<file path="config.mk">
export PLATFORM = ihp-sg13g2
export DESIGN_NAME = mips_flat
export DESIGN_NICKNAME = d
export VERILOG_FILES = /design/src/rtl/mips_pkg.sv /design/src/rtl/mips_if.sv /design/src/rtl/mips_eqcmp.sv /design/src/rtl/mips_flop.sv /design/src/rtl/mips_hazard.sv /design/src/rtl/mips.sv /design/src/flat_wrapper.sv
export SDC_FILE = /design/constraint.sdc
export NUM_CORES = 2
export LEC_CHECK = 0
export BUFFER_PORTS_ARGS = -buffer_cell sg13g2_buf_2
export CAP_MARGIN = 0
export CORE_MARGIN = 20
export CORE_UTILIZATION = 63
export CTS_CLUSTER_SIZE = 4
export DETAILED_ROUTE_END_ITERATION = 7
export GPL_TIMING_DRIVEN = 0
export PLACE_DENSITY = 0.86
export SLEW_MARGIN = 20
export SYNTH_ARGS = -nofsm -noshare
export SYNTH_HDL_FRONTEND = slang
export SYNTH_SLANG_ARGS = --single-unit
</file>
<file path="constraint.sdc">
create_clock -name clk -period 4.61 [get_ports clk]
set_input_delay 0.6915 -clock clk [delete_from_list [all_inputs] [get_ports clk]]
set_output_delay 0.6915 -clock clk [all_outputs]
set_load 0.01 [all_outputs]
</file>
<file path="src/rtl/mips_pkg.sv">
// MIPS pipeline shared definitions.
// Opcode/funct/ALU codes, stage bundles and the main decoder.
package mips_pkg;

  localparam logic [5:0] OP_RTYPE = 6'h00;
  localparam logic [5:0] OP_J     = 6'h02;
  localparam logic [5:0] OP_BEQ   = 6'h04;
  localparam logic [5:0] OP_ADDI  = 6'h08;
  localparam logic [5:0] OP_LW    = 6'h23;
  localparam logic [5:0] OP_SW    = 6'h2B;

  localparam logic [5:0] F_ADD = 6'h20;
  localparam logic [5:0] F_SUB = 6'h22;
  localparam logic [5:0] F_AND = 6'h24;
  localparam logic [5:0] F_OR  = 6'h25;
  localparam logic [5:0] F_SLT = 6'h2A;

  localparam logic [2:0] ALU_AND = 3'b000;
  localparam logic [2:0] ALU_OR  = 3'b001;
  localparam logic [2:0] ALU_ADD = 3'b010;
  localparam logic [2:0] ALU_SUB = 3'b110;
  localparam logic [2:0] ALU_SLT = 3'b111;

  typedef struct packed {
    logic       regwrite;
    logic       memtoreg;
    logic       memwrite;
    logic       alusrc;
    logic       regdst;
    logic [2:0] alucontrol;
  } ctrl_t;

  typedef struct packed {
    logic [31:0] instr;
    logic [31:0] pcplus4;
  } if_id_t;

  typedef struct packed {
    ctrl_t       ctrl;
    logic [31:0] rd1;
    logic [31:0] rd2;
    logic [31:0] simm;
    logic [4:0]  rs;
    logic [4:0]  rt;
    logic [4:0]  rd;
  } id_ex_t;

  typedef struct packed {
    logic        regwrite;
    logic        memtoreg;
    logic        memwrite;
    logic [31:0] aluout;
    logic [31:0] writedata;
    logic [4:0]  writereg;
  } ex_mem_t;

  typedef struct packed {
    logic        regwrite;
    logic        memtoreg;
    logic [31:0] readdata;
    logic [31:0] aluout;
    logic [4:0]  writereg;
  } mem_wb_t;

  // beq/j carry no datapath control; they are decoded separately.
  function automatic ctrl_t decode(input logic [5:0] op,
                                   input logic [5:0] fn);
    ctrl_t c;
    c = '0;
    unique case (1'b1)
      op == OP_RTYPE: begin
        c.regwrite = 1'b1;
        c.regdst   = 1'b1;
        unique case (1'b1)
          fn == F_ADD: c.alucontrol = ALU_ADD;
          fn == F_SUB: c.alucontrol = ALU_SUB;
          fn == F_AND: c.alucontrol = ALU_AND;
          fn == F_OR:  c.alucontrol = ALU_OR;
          fn == F_SLT: c.alucontrol = ALU_SLT;
          default:     c = '0;
        endcase
      end
      op == OP_LW: begin
        c.regwrite   = 1'b1;
        c.memtoreg   = 1'b1;
        c.alusrc     = 1'b1;
        c.alucontrol = ALU_ADD;
      end
      op == OP_SW: begin
        c.memwrite   = 1'b1;
        c.alusrc     = 1'b1;
        c.alucontrol = ALU_ADD;
      end
      op == OP_ADDI: begin
        c.regwrite   = 1'b1;
        c.alusrc     = 1'b1;
        c.alucontrol = ALU_ADD;
      end
      default: c = '0;
    endcase
    return c;
  endfunction

endpackage

</file>
<file path="src/rtl/mips_if.sv">
// Instruction/data memory bus of the MIPS core.
// master = core (pc, memwrite, aluout, writedata out), slave = memories.
interface mips_if;
  logic [31:0] pc;
  logic [31:0] instr;
  logic        memwrite;
  logic [31:0] aluout;
  logic [31:0] writedata;
  logic [31:0] readdata;

  modport master (
    output pc, memwrite, aluout, writedata,
    input  instr, readdata
  );
  modport slave (
    input  pc, memwrite, aluout, writedata,
    output instr, readdata
  );
endinterface

</file>
<file path="src/rtl/mips_eqcmp.sv">
// 32-bit equality comparator for branch resolution in D.
// a_i, b_i -> eq_o.
module mips_eqcmp (
  input  logic [31:0] a_i,
  input  logic [31:0] b_i,
  output logic        eq_o
);
  assign eq_o = (a_i == b_i);
endmodule

</file>
<file path="src/rtl/mips_flop.sv">
// Generic pipeline register with enable and synchronous clear.
// clk/rst_n, en_i, clr_i (wins over en_i), d_i -> q_o.
module mips_flop #(
  parameter int W = 32
) (
  input  logic         clk,
  input  logic         rst_n,
  input  logic         en_i,
  input  logic         clr_i,
  input  logic [W-1:0] d_i,
  output logic [W-1:0] q_o
);
  always_ff @(posedge clk or negedge rst_n)
    if (!rst_n)      q_o <= '0;
    else if (clr_i)  q_o <= '0;
    else if (en_i)   q_o <= d_i;
endmodule

</file>
<file path="src/rtl/mips_hazard.sv">
// Forwarding selects and stall detection for the 5-stage pipeline.
// Register ids/controls of D,E,M,W in; fwd selects and stall out.
module mips_hazard (
  input  logic [4:0] rsD_i,
  input  logic [4:0] rtD_i,
  input  logic [4:0] rsE_i,
  input  logic [4:0] rtE_i,
  input  logic [4:0] wregE_i,
  input  logic [4:0] wregM_i,
  input  logic [4:0] wregW_i,
  input  logic       branchD_i,
  input  logic       regwriteE_i,
  input  logic       memtoregE_i,
  input  logic       regwriteM_i,
  input  logic       memtoregM_i,
  input  logic       regwriteW_i,
  output logic       fwdAD_o,
  output logic       fwdBD_o,
  output logic [1:0] fwdAE_o,
  output logic [1:0] fwdBE_o,
  output logic       stall_o
);
  function automatic logic hit_m(input logic [4:0] s);
    return s != 5'd0 && regwriteM_i && wregM_i == s;
  endfunction

  function automatic logic hit_w(input logic [4:0] s);
    return s != 5'd0 && regwriteW_i && wregW_i == s;
  endfunction

  logic lwstall, brstall, useE, useM;

  assign fwdAD_o = hit_m(rsD_i);
  assign fwdBD_o = hit_m(rtD_i);

  // 2'b10 = from M, 2'b01 = from W
  assign fwdAE_o = hit_m(rsE_i) ? 2'b10 :
                   hit_w(rsE_i) ? 2'b01 : 2'b00;
  assign fwdBE_o = hit_m(rtE_i) ? 2'b10 :
                   hit_w(rtE_i) ? 2'b01 : 2'b00;

  assign lwstall = memtoregE_i &&
                   (rtE_i == rsD_i || rtE_i == rtD_i);

  assign useE = regwriteE_i &&
                (wregE_i == rsD_i || wregE_i == rtD_i);
  assign useM = memtoregM_i &&
                (wregM_i == rsD_i || wregM_i == rtD_i);
  assign brstall = branchD_i && (useE || useM);

  assign stall_o = lwstall || brstall;
endmodule

</file>
<file path="src/rtl/mips.sv">
// Five-stage pipelined MIPS core (F/D/E/M/W), no delay slot.
// clk, reset (async, active-low), bus: mips_if master port.
module mips #(
  parameter logic [31:0] RESET_PC = 32'h0000_0000
) (
  input  logic   clk,
  input  logic   reset,
  mips_if.master bus
);
  import mips_pkg::*;

  logic [31:0] pc_q, pc_d, pcplus4F;
  logic        stall, flushD;
  if_id_t      ifid_d, ifid_q;
  id_ex_t      idex_d, idex_q;
  ex_mem_t     exmem_d, exmem_q;
  mem_wb_t     memwb_d, memwb_q;
  logic [31:0] resultW;

  // Fetch
  assign pcplus4F = pc_q + 32'd4;

  always_ff @(posedge clk or negedge reset)
    if (!reset)      pc_q <= RESET_PC;
    else if (!stall) pc_q <= pc_d;

  assign bus.pc = pc_q;
  assign ifid_d = '{instr: bus.instr, pcplus4: pcplus4F};

  mips_flop #(.W($bits(if_id_t))) u_ifid (
    .clk(clk), .rst_n(reset),
    .en_i(!stall), .clr_i(flushD),
    .d_i(ifid_d), .q_o(ifid_q)
  );

  // Decode
  logic [5:0]  opD;
  logic [4:0]  rsD, rtD, rdD;
  logic [31:0] simmD, rd1D, rd2D, cmpA, cmpB;
  logic [31:0] pcbrD, pcjD;
  logic        branchD, jumpD, eqD, pcsrcD;
  logic        fwdAD, fwdBD;
  ctrl_t       ctrlD;
  logic [31:0] rf [32];

  assign opD   = ifid_q.instr[31:26];
  assign rsD   = ifid_q.instr[25:21];
  assign rtD   = ifid_q.instr[20:16];
  assign rdD   = ifid_q.instr[15:11];
  assign simmD = {{16{ifid_q.instr[15]}},
                  ifid_q.instr[15:0]};
  assign ctrlD   = decode(opD, ifid_q.instr[5:0]);
  assign branchD = (opD == OP_BEQ);
  assign jumpD   = (opD == OP_J);

  // Register file contents are deliberately not reset.
  always_ff @(posedge clk)
    if (memwb_q.regwrite && memwb_q.writereg != 5'd0)
      rf[memwb_q.writereg] <= resultW;

  // Same-cycle write-back bypass into the read ports.
  assign rd1D = (rsD == 5'd0) ? 32'd0 :
                (memwb_q.regwrite && memwb_q.writereg == rsD)
                  ? resultW : rf[rsD];
  assign rd2D = (rtD == 5'd0) ? 32'd0 :
                (memwb_q.regwrite && memwb_q.writereg == rtD)
                  ? resultW : rf[rtD];

  assign cmpA = fwdAD ? exmem_q.aluout : rd1D;
  assign cmpB = fwdBD ? exmem_q.aluout : rd2D;

  mips_eqcmp u_eq (.a_i(cmpA), .b_i(cmpB), .eq_o(eqD));

  assign pcsrcD = branchD && eqD;
  assign pcbrD  = ifid_q.pcplus4 + {simmD[29:0], 2'b00};
  assign pcjD   = {ifid_q.pcplus4[31:28],
                   ifid_q.instr[25:0], 2'b00};
  // Redirect only lands once the stall clears (pc held anyway).
  assign flushD = (pcsrcD || jumpD) && !stall;
  assign pc_d   = jumpD  ? pcjD  :
                  pcsrcD ? pcbrD : pcplus4F;

  assign idex_d = '{ctrl: ctrlD, rd1: rd1D, rd2: rd2D,
                    simm: simmD, rs: rsD, rt: rtD, rd: rdD};

  mips_flop #(.W($bits(id_ex_t))) u_idex (
    .clk(clk), .rst_n(reset),
    .en_i(1'b1), .clr_i(stall),
    .d_i(idex_d), .q_o(idex_q)
  );

  // Execute
  logic [1:0]  fwdAE, fwdBE;
  logic [31:0] srcAE, srcBE, wdE, aluE;
  logic [4:0]  wregE;

  assign srcAE = fwdAE[1] ? exmem_q.aluout :
                 fwdAE[0] ? resultW : idex_q.rd1;
  assign wdE   = fwdBE[1] ? exmem_q.aluout :
                 fwdBE[0] ? resultW : idex_q.rd2;
  assign srcBE = idex_q.ctrl.alusrc ? idex_q.simm : wdE;
  assign wregE = idex_q.ctrl.regdst ? idex_q.rd : idex_q.rt;

  always_comb begin
    unique case (idex_q.ctrl.alucontrol)
      ALU_AND: aluE = srcAE & srcBE;
      ALU_OR:  aluE = srcAE | srcBE;
      ALU_ADD: aluE = srcAE + srcBE;
      ALU_SUB: aluE = srcAE - srcBE;
      ALU_SLT: aluE = {31'd0,
                       $signed(srcAE) < $signed(srcBE)};
      default: aluE = 32'd0;
    endcase
  end

  assign exmem_d = '{regwrite:  idex_q.ctrl.regwrite,
                     memtoreg:  idex_q.ctrl.memtoreg,
                     memwrite:  idex_q.ctrl.memwrite,
                     aluout:    aluE,
                     writedata: wdE,
                     writereg:  wregE};

  mips_flop #(.W($bits(ex_mem_t))) u_exmem (
    .clk(clk), .rst_n(reset),
    .en_i(1'b1), .clr_i(1'b0),
    .d_i(exmem_d), .q_o(exmem_q)
  );

  // Memory
  assign bus.memwrite  = exmem_q.memwrite;
  assign bus.aluout    = exmem_q.aluout;
  assign bus.writedata = exmem_q.writedata;

  assign memwb_d = '{regwrite: exmem_q.regwrite,
                     memtoreg: exmem_q.memtoreg,
                     readdata: bus.readdata,
                     aluout:   exmem_q.aluout,
                     writereg: exmem_q.writereg};

  mips_flop #(.W($bits(mem_wb_t))) u_memwb (
    .clk(clk), .rst_n(reset),
    .en_i(1'b1), .clr_i(1'b0),
    .d_i(memwb_d), .q_o(memwb_q)
  );

  // Write-back
  assign resultW = memwb_q.memtoreg ? memwb_q.readdata
                                    : memwb_q.aluout;

  mips_hazard u_hz (
    .rsD_i(rsD), .rtD_i(rtD),
    .rsE_i(idex_q.rs), .rtE_i(idex_q.rt),
    .wregE_i(wregE),
    .wregM_i(exmem_q.writereg),
    .wregW_i(memwb_q.writereg),
    .branchD_i(branchD),
    .regwriteE_i(idex_q.ctrl.regwrite),
    .memtoregE_i(idex_q.ctrl.memtoreg),
    .regwriteM_i(exmem_q.regwrite),
    .memtoregM_i(exmem_q.memtoreg),
    .regwriteW_i(memwb_q.regwrite),
    .fwdAD_o(fwdAD), .fwdBD_o(fwdBD),
    .fwdAE_o(fwdAE), .fwdBE_o(fwdBE),
    .stall_o(stall)
  );
endmodule

</file>
<file path="src/flat_wrapper.sv">
// flat-port wrapper written by rule: the top's interface ports become plain ports
module mips_flat import mips_pkg::*;
#(
  parameter logic [31:0] RESET_PC = 32'h0000_0000
)
  (clk, reset, bus_pc, bus_memwrite, bus_aluout, bus_writedata, bus_instr, bus_readdata);
  mips_if bus_i ();
  input  logic clk;
  input  logic reset;
  output wire logic [$bits(bus_i.pc)-1:0] bus_pc;
  output wire logic [$bits(bus_i.memwrite)-1:0] bus_memwrite;
  output wire logic [$bits(bus_i.aluout)-1:0] bus_aluout;
  output wire logic [$bits(bus_i.writedata)-1:0] bus_writedata;
  input wire logic [$bits(bus_i.instr)-1:0] bus_instr;
  input wire logic [$bits(bus_i.readdata)-1:0] bus_readdata;
  assign bus_pc = bus_i.pc;
  assign bus_memwrite = bus_i.memwrite;
  assign bus_aluout = bus_i.aluout;
  assign bus_writedata = bus_i.writedata;
  assign bus_i.instr = bus_instr;
  assign bus_i.readdata = bus_readdata;
  mips #(.RESET_PC(RESET_PC)) u_core (.clk(clk), .reset(reset), .bus(bus_i));
endmodule
</file>
==> impl_results.html <==
<table>
<tr><th>Metric</th><th>Value</th></tr>
<tr><th colspan="2">Place</th></tr>
<tr><td>Number of buffer cells added on primary ports</td><td>162</td></tr>
<tr><td>DP Cell Count</td><td>9512</td></tr>
<tr><td>Instance area after placement</td><td>152000 sq um</td></tr>
<tr><td>DP HPWL</td><td>407 mm</td></tr>
<tr><td>Worst slack after detailed placement</td><td>-3.05 ns</td></tr>
<tr><td>RePlAce Congestion</td><td>between 0.6 and 0.7</td></tr>
<tr><th colspan="2">Logic synthesis</th></tr>
<tr><td>Portion of the post-synthesis area used by sequential elements</td><td>47.2%</td></tr>
<tr><td>Warning count from the yosys run</td><td>2</td></tr>
<tr><td>Gate count after technology mapping</td><td>about 7700</td></tr>
<tr><td>Count of state elements after synthesis</td><td>1329</td></tr>
<tr><td>Average cell area after synthesis</td><td>~18 sq um</td></tr>
<tr><td>Combined area of all synthesized cells</td><td>138000 sq um</td></tr>
<tr><td>Area contributors post-synth</td><td>dfrbpq_1, mux4_1, a21oi_1, o21ai_1, nor2_1</td></tr>
<tr><td>Area share of the largest cell type after synthesis</td><td>47.2%</td></tr>
<tr><td>Count of distinct cell types in the synthesized netlist</td><td>39</td></tr>
<tr><td>Synth area leader</td><td>dfrbpq_1</td></tr>
<tr><th colspan="2">Clocking</th></tr>
<tr><td>TritonCTS Buffers</td><td>414</td></tr>
<tr><td>CTS H-tree depth</td><td>6</td></tr>
<tr><td>Clock tree from TritonCTS</td><td>built</td></tr>
<tr><td>Clock latency on the worst-skew pair</td><td>0.55 ns</td></tr>
<tr><td>CTS clock-pin slew for the worst setup and hold paths</td><td>approximately 0.02 ns</td></tr>
<tr><td>CTS Root Buffer Type</td><td>buf_16</td></tr>
<tr><td>Maximum buffer depth of the clock tree</td><td>4</td></tr>
<tr><td>Clock Sinks</td><td>1329</td></tr>
<tr><td>Post-CTS Hold Fix Bufs</td><td>0</td></tr>
<tr><th colspan="2">Drt</th></tr>
<tr><td>Number of vias per cell after detailed routing</td><td>slightly below 10</td></tr>
<tr><td>Antenna viol nets, final</td><td>0</td></tr>
<tr><td>Average routed wire per standard cell</td><td>70.2 um</td></tr>
<tr><td>Metal3 Routed Length</td><td>roughly 220 mm</td></tr>
<tr><td>Total via count in the routed design</td><td>99233</td></tr>
<tr><td>Top Layer Used</td><td>Metal5</td></tr>
<tr><td>Number of DRC violations after detailed-routing iteration 0</td><td>24209</td></tr>
<tr><td>First-pass DRT Iterations</td><td>8</td></tr>
<tr><td>Post-route DRC violation count</td><td>1381</td></tr>
<tr><td>Metal2 Wirelength</td><td>roughly 220 mm</td></tr>
<tr><td>Wire length on Metal4</td><td>205 mm</td></tr>
<tr><td>Total Wirelength</td><td>704 mm</td></tr>
<tr><th colspan="2">GRT</th></tr>
<tr><td>Number of global-route vias before repair</td><td>81293</td></tr>
<tr><td>Global-route wire length before repair</td><td>864 mm</td></tr>
<tr><td>Largest net degree at the start of global routing</td><td>17</td></tr>
<tr><td>Antenna violations before repair</td><td>0</td></tr>
<tr><td>Global router's overall resource usage</td><td>roughly a third</td></tr>
<tr><td>Total grt overflow</td><td>0</td></tr>
<tr><th colspan="2">Die</th></tr>
<tr><td>Number of placement rows</td><td>123</td></tr>
<tr><td>Die W</td><td>just over 500 um</td></tr>
<tr><td>Core area</td><td>217000 sq um</td></tr>
<tr><td>Initial Utilization</td><td>63.4%</td></tr>
<tr><td>Die Y</td><td>508 um</td></tr>
<tr><td>Ports</td><td>~160</td></tr>
<tr><td># Taps</td><td>0</td></tr>
<tr><td>Die Footprint</td><td>between 200000 and 300000 sq um</td></tr>
<tr><th colspan="2">Setup path</th></tr>
<tr><td>Endpoint required time on the critical path</td><td>5.02 ns</td></tr>
<tr><td>Peak fanout along the critical path</td><td>8</td></tr>
<tr><td>Sort of element at the end of the critical path</td><td>flop</td></tr>
<tr><td>Category of the critical setup timing path</td><td>flop to flop</td></tr>
<tr><td>Kind of start point of the critical path</td><td>flop</td></tr>
<tr><td>Crit path arrival time</td><td>5.50 ns</td></tr>
<tr><th colspan="2">Final layout</th></tr>
<tr><td>Layout Utilization</td><td>81.2%</td></tr>
<tr><td>Share of layout cells above drive strength 1</td><td>12.7%</td></tr>
<tr><td>Final Non-Filler Cells</td><td>10023</td></tr>
<tr><td>Growth of design area from synthesis to finish</td><td>28.1%</td></tr>
<tr><td>Net count, final</td><td>10050</td></tr>
<tr><td>Finished Cell Area</td><td>177000 sq um</td></tr>
<tr><td>Most frequent standard cell in the layout excluding fill and tap cells</td><td>dfrbpq_1</td></tr>
<tr><td>Filler cell count in the final layout</td><td>roughly 6300</td></tr>
<tr><td>Top library cells by usage in the layout, fill and taps aside</td><td>dfrbpq_1, buf_1, tiehi</td></tr>
<tr><td>Count of antenna diodes in the layout</td><td>0</td></tr>
<tr><th colspan="2">STA</th></tr>
<tr><td>Max-slew violation count</td><td>0</td></tr>
<tr><td>Final period demand of the worst path</td><td>5.09 ns</td></tr>
<tr><td>Number of endpoints with negative hold slack in the final report</td><td>0</td></tr>
<tr><td>Achievable Freq</td><td>a little under 0.2 GHz</td></tr>
<tr><td>Post-route clock skew</td><td>~0.083 ns</td></tr>
<tr><td>Worst Slack Setup Final</td><td>-0.481 ns</td></tr>
<tr><td>Period Utilization, post-route</td><td>110%</td></tr>
<tr><td>Relative slew margins</td><td>a little under 70%</td></tr>
<tr><td>Max-fanout violation count</td><td>1</td></tr>
<tr><td>Final setup TNS</td><td>-34.37 ns</td></tr>
<tr><td>Worst hold slack</td><td>0.207 ns</td></tr>
<tr><td>Final setup violation count</td><td>100</td></tr>
<tr><td>Transition time of the tightest slew-check pin</td><td>around 0.77 ns</td></tr>
<tr><th colspan="2">Run</th></tr>
<tr><td>Max-capacitance violation count</td><td>0</td></tr>
<tr><th colspan="2">Pwr</th></tr>
<tr><td>Total power divided by cell area</td><td>between 200 and 250 nW/um^2</td></tr>
<tr><td>Total Power Consumption</td><td>40.6 mW</td></tr>
<tr><td>Leakage power of the design</td><td>4400 nW</td></tr>
<tr><td>Peak supply drop</td><td>0.00469 V</td></tr>
<tr><th colspan="2">Status</th></tr>
<tr><td>Run status</td><td>finished with violations</td></tr>
<tr><td>Violated checks</td><td>design-rule violations, max-fanout violations, negative setup slack</td></tr>
<tr><th colspan="2">Hold path</th></tr>
<tr><td>Type of the worst min-delay path</td><td>flop to flop</td></tr>
</table>
-- sequential cells by signal, summed over array words and instances (netlist names) --
signal and cells:
u_core.bus.pc 32, u_core.u_memwb.q_o 71, u_core.u_exmem.q_o 72, u_core.u_ifid.q_o 64, u_core.u_idex.q_o 98, u_core.rf 992
-- area by class of cell --
type                            count  area (sq um)  share of cell area [%]
Multi-Input combinational cell   5095         63200                    35.8
Clock buffer                      453         20500                    11.6
Clock inverter                      2          12.7                 0.00719
Inverter                          178           985                   0.558
Buffer                           1048          9940                    5.63
Sequential cell                  1329         65100                    36.9
Tie cell                          992          7200                    4.08
Timing Repair Buffer              926          9560                    5.42
-- cell families (layout without fill, tap and decap cells) --
logic type	Yosys count	count (layout)	synth area share [%]
AO/OA/AOI/OAI	1920	1920	13.2
XOR/XNOR	182	182	1.92
buffers and inverters	1229	2607	7.14
flip-flops	1329	1329	47.2
multiplexers	712	712	17.3
other	1	992	0.00526
AND/OR/NAND/NOR	2281	2281	13.2
-- cell usage after synthesis (all sizes together) --
cell,count
a21o,84
a21oi,834
a221oi,32
a22oi,148
and2,91
and3,26
and4,4
buf,1051
dfrbpq,1329
inv,178
mux2,163
mux4,549
nand2,723
nand2b,99
nand3,173
nand3b,8
nand4,27
nor2,874
nor2b,96
nor3,81
nor4,29
o21ai,822
or2,40
or3,6
or4,4
tiehi,1
xnor2,112
xor2,70
-- worst paths after layout --
kind,startpoint,end,slack [ns],cells after the start
max,u_core.u_ifid.q_o[51],u_core.u_ifid.q_o[23],-0.48,26
min,u_core.u_exmem.q_o[50],u_core.u_memwb.q_o[18],0.21,0
max reg2reg,u_core.u_ifid.q_o[51],u_core.u_ifid.q_o[23],-0.48,26
min reg2reg,u_core.u_exmem.q_o[50],u_core.u_memwb.q_o[18],0.21,0
max in group asynchronous,reset,u_core.u_ifid.q_o[49],3.21,5
min in group asynchronous,reset,u_core.u_ifid.q_o[28],0.79,3
-- repair_timing --
action                                  CTS  global route
endpoints found under the setup margin  200           102
pin swaps                                18            55
setup buffers                            50            19
resized for setup                       545           199
-- power by group --
part,switching [mW],internal (mW),total [mW]
registers,0.339,16.3,16.6
logic,2.23,1.57,3.80
clock network,5.93,14.2,20.2
total,8.50,32.1,40.6
-- worst max-delay path: stages, from the launching register on --
cell      delay (ns)
dfrbpq_2        0.28
buf_2           0.15
buf_4           0.17
buf_2           0.25
buf_4           0.29
buf_2           0.21
buf_2           0.25
buf_4           0.28
mux4_1          0.28
a21oi_2         0.18
o21ai_1         0.18
nand2_1         0.12
o21ai_1         0.14
xor2_1          0.11
nor4_2          0.27
and3_1          0.19
nand4_1         0.28
buf_2           0.17
and2_1          0.09
buf_4           0.08
buf_8           0.09
buf_2           0.10
buf_4           0.11
buf_2           0.12
buf_2           0.14
o21ai_1         0.09
o21ai_1         0.11
-- per-layer routing --
metal   GRT usage [%]  vias to the layer above
Metal1              -                    32104
Metal2           61.2                    44258
Metal3           40.0                    15886
Metal4           25.8                     6985
Metal5           3.58                        -
Note: power is estimated with default switching activity, not from simulation.
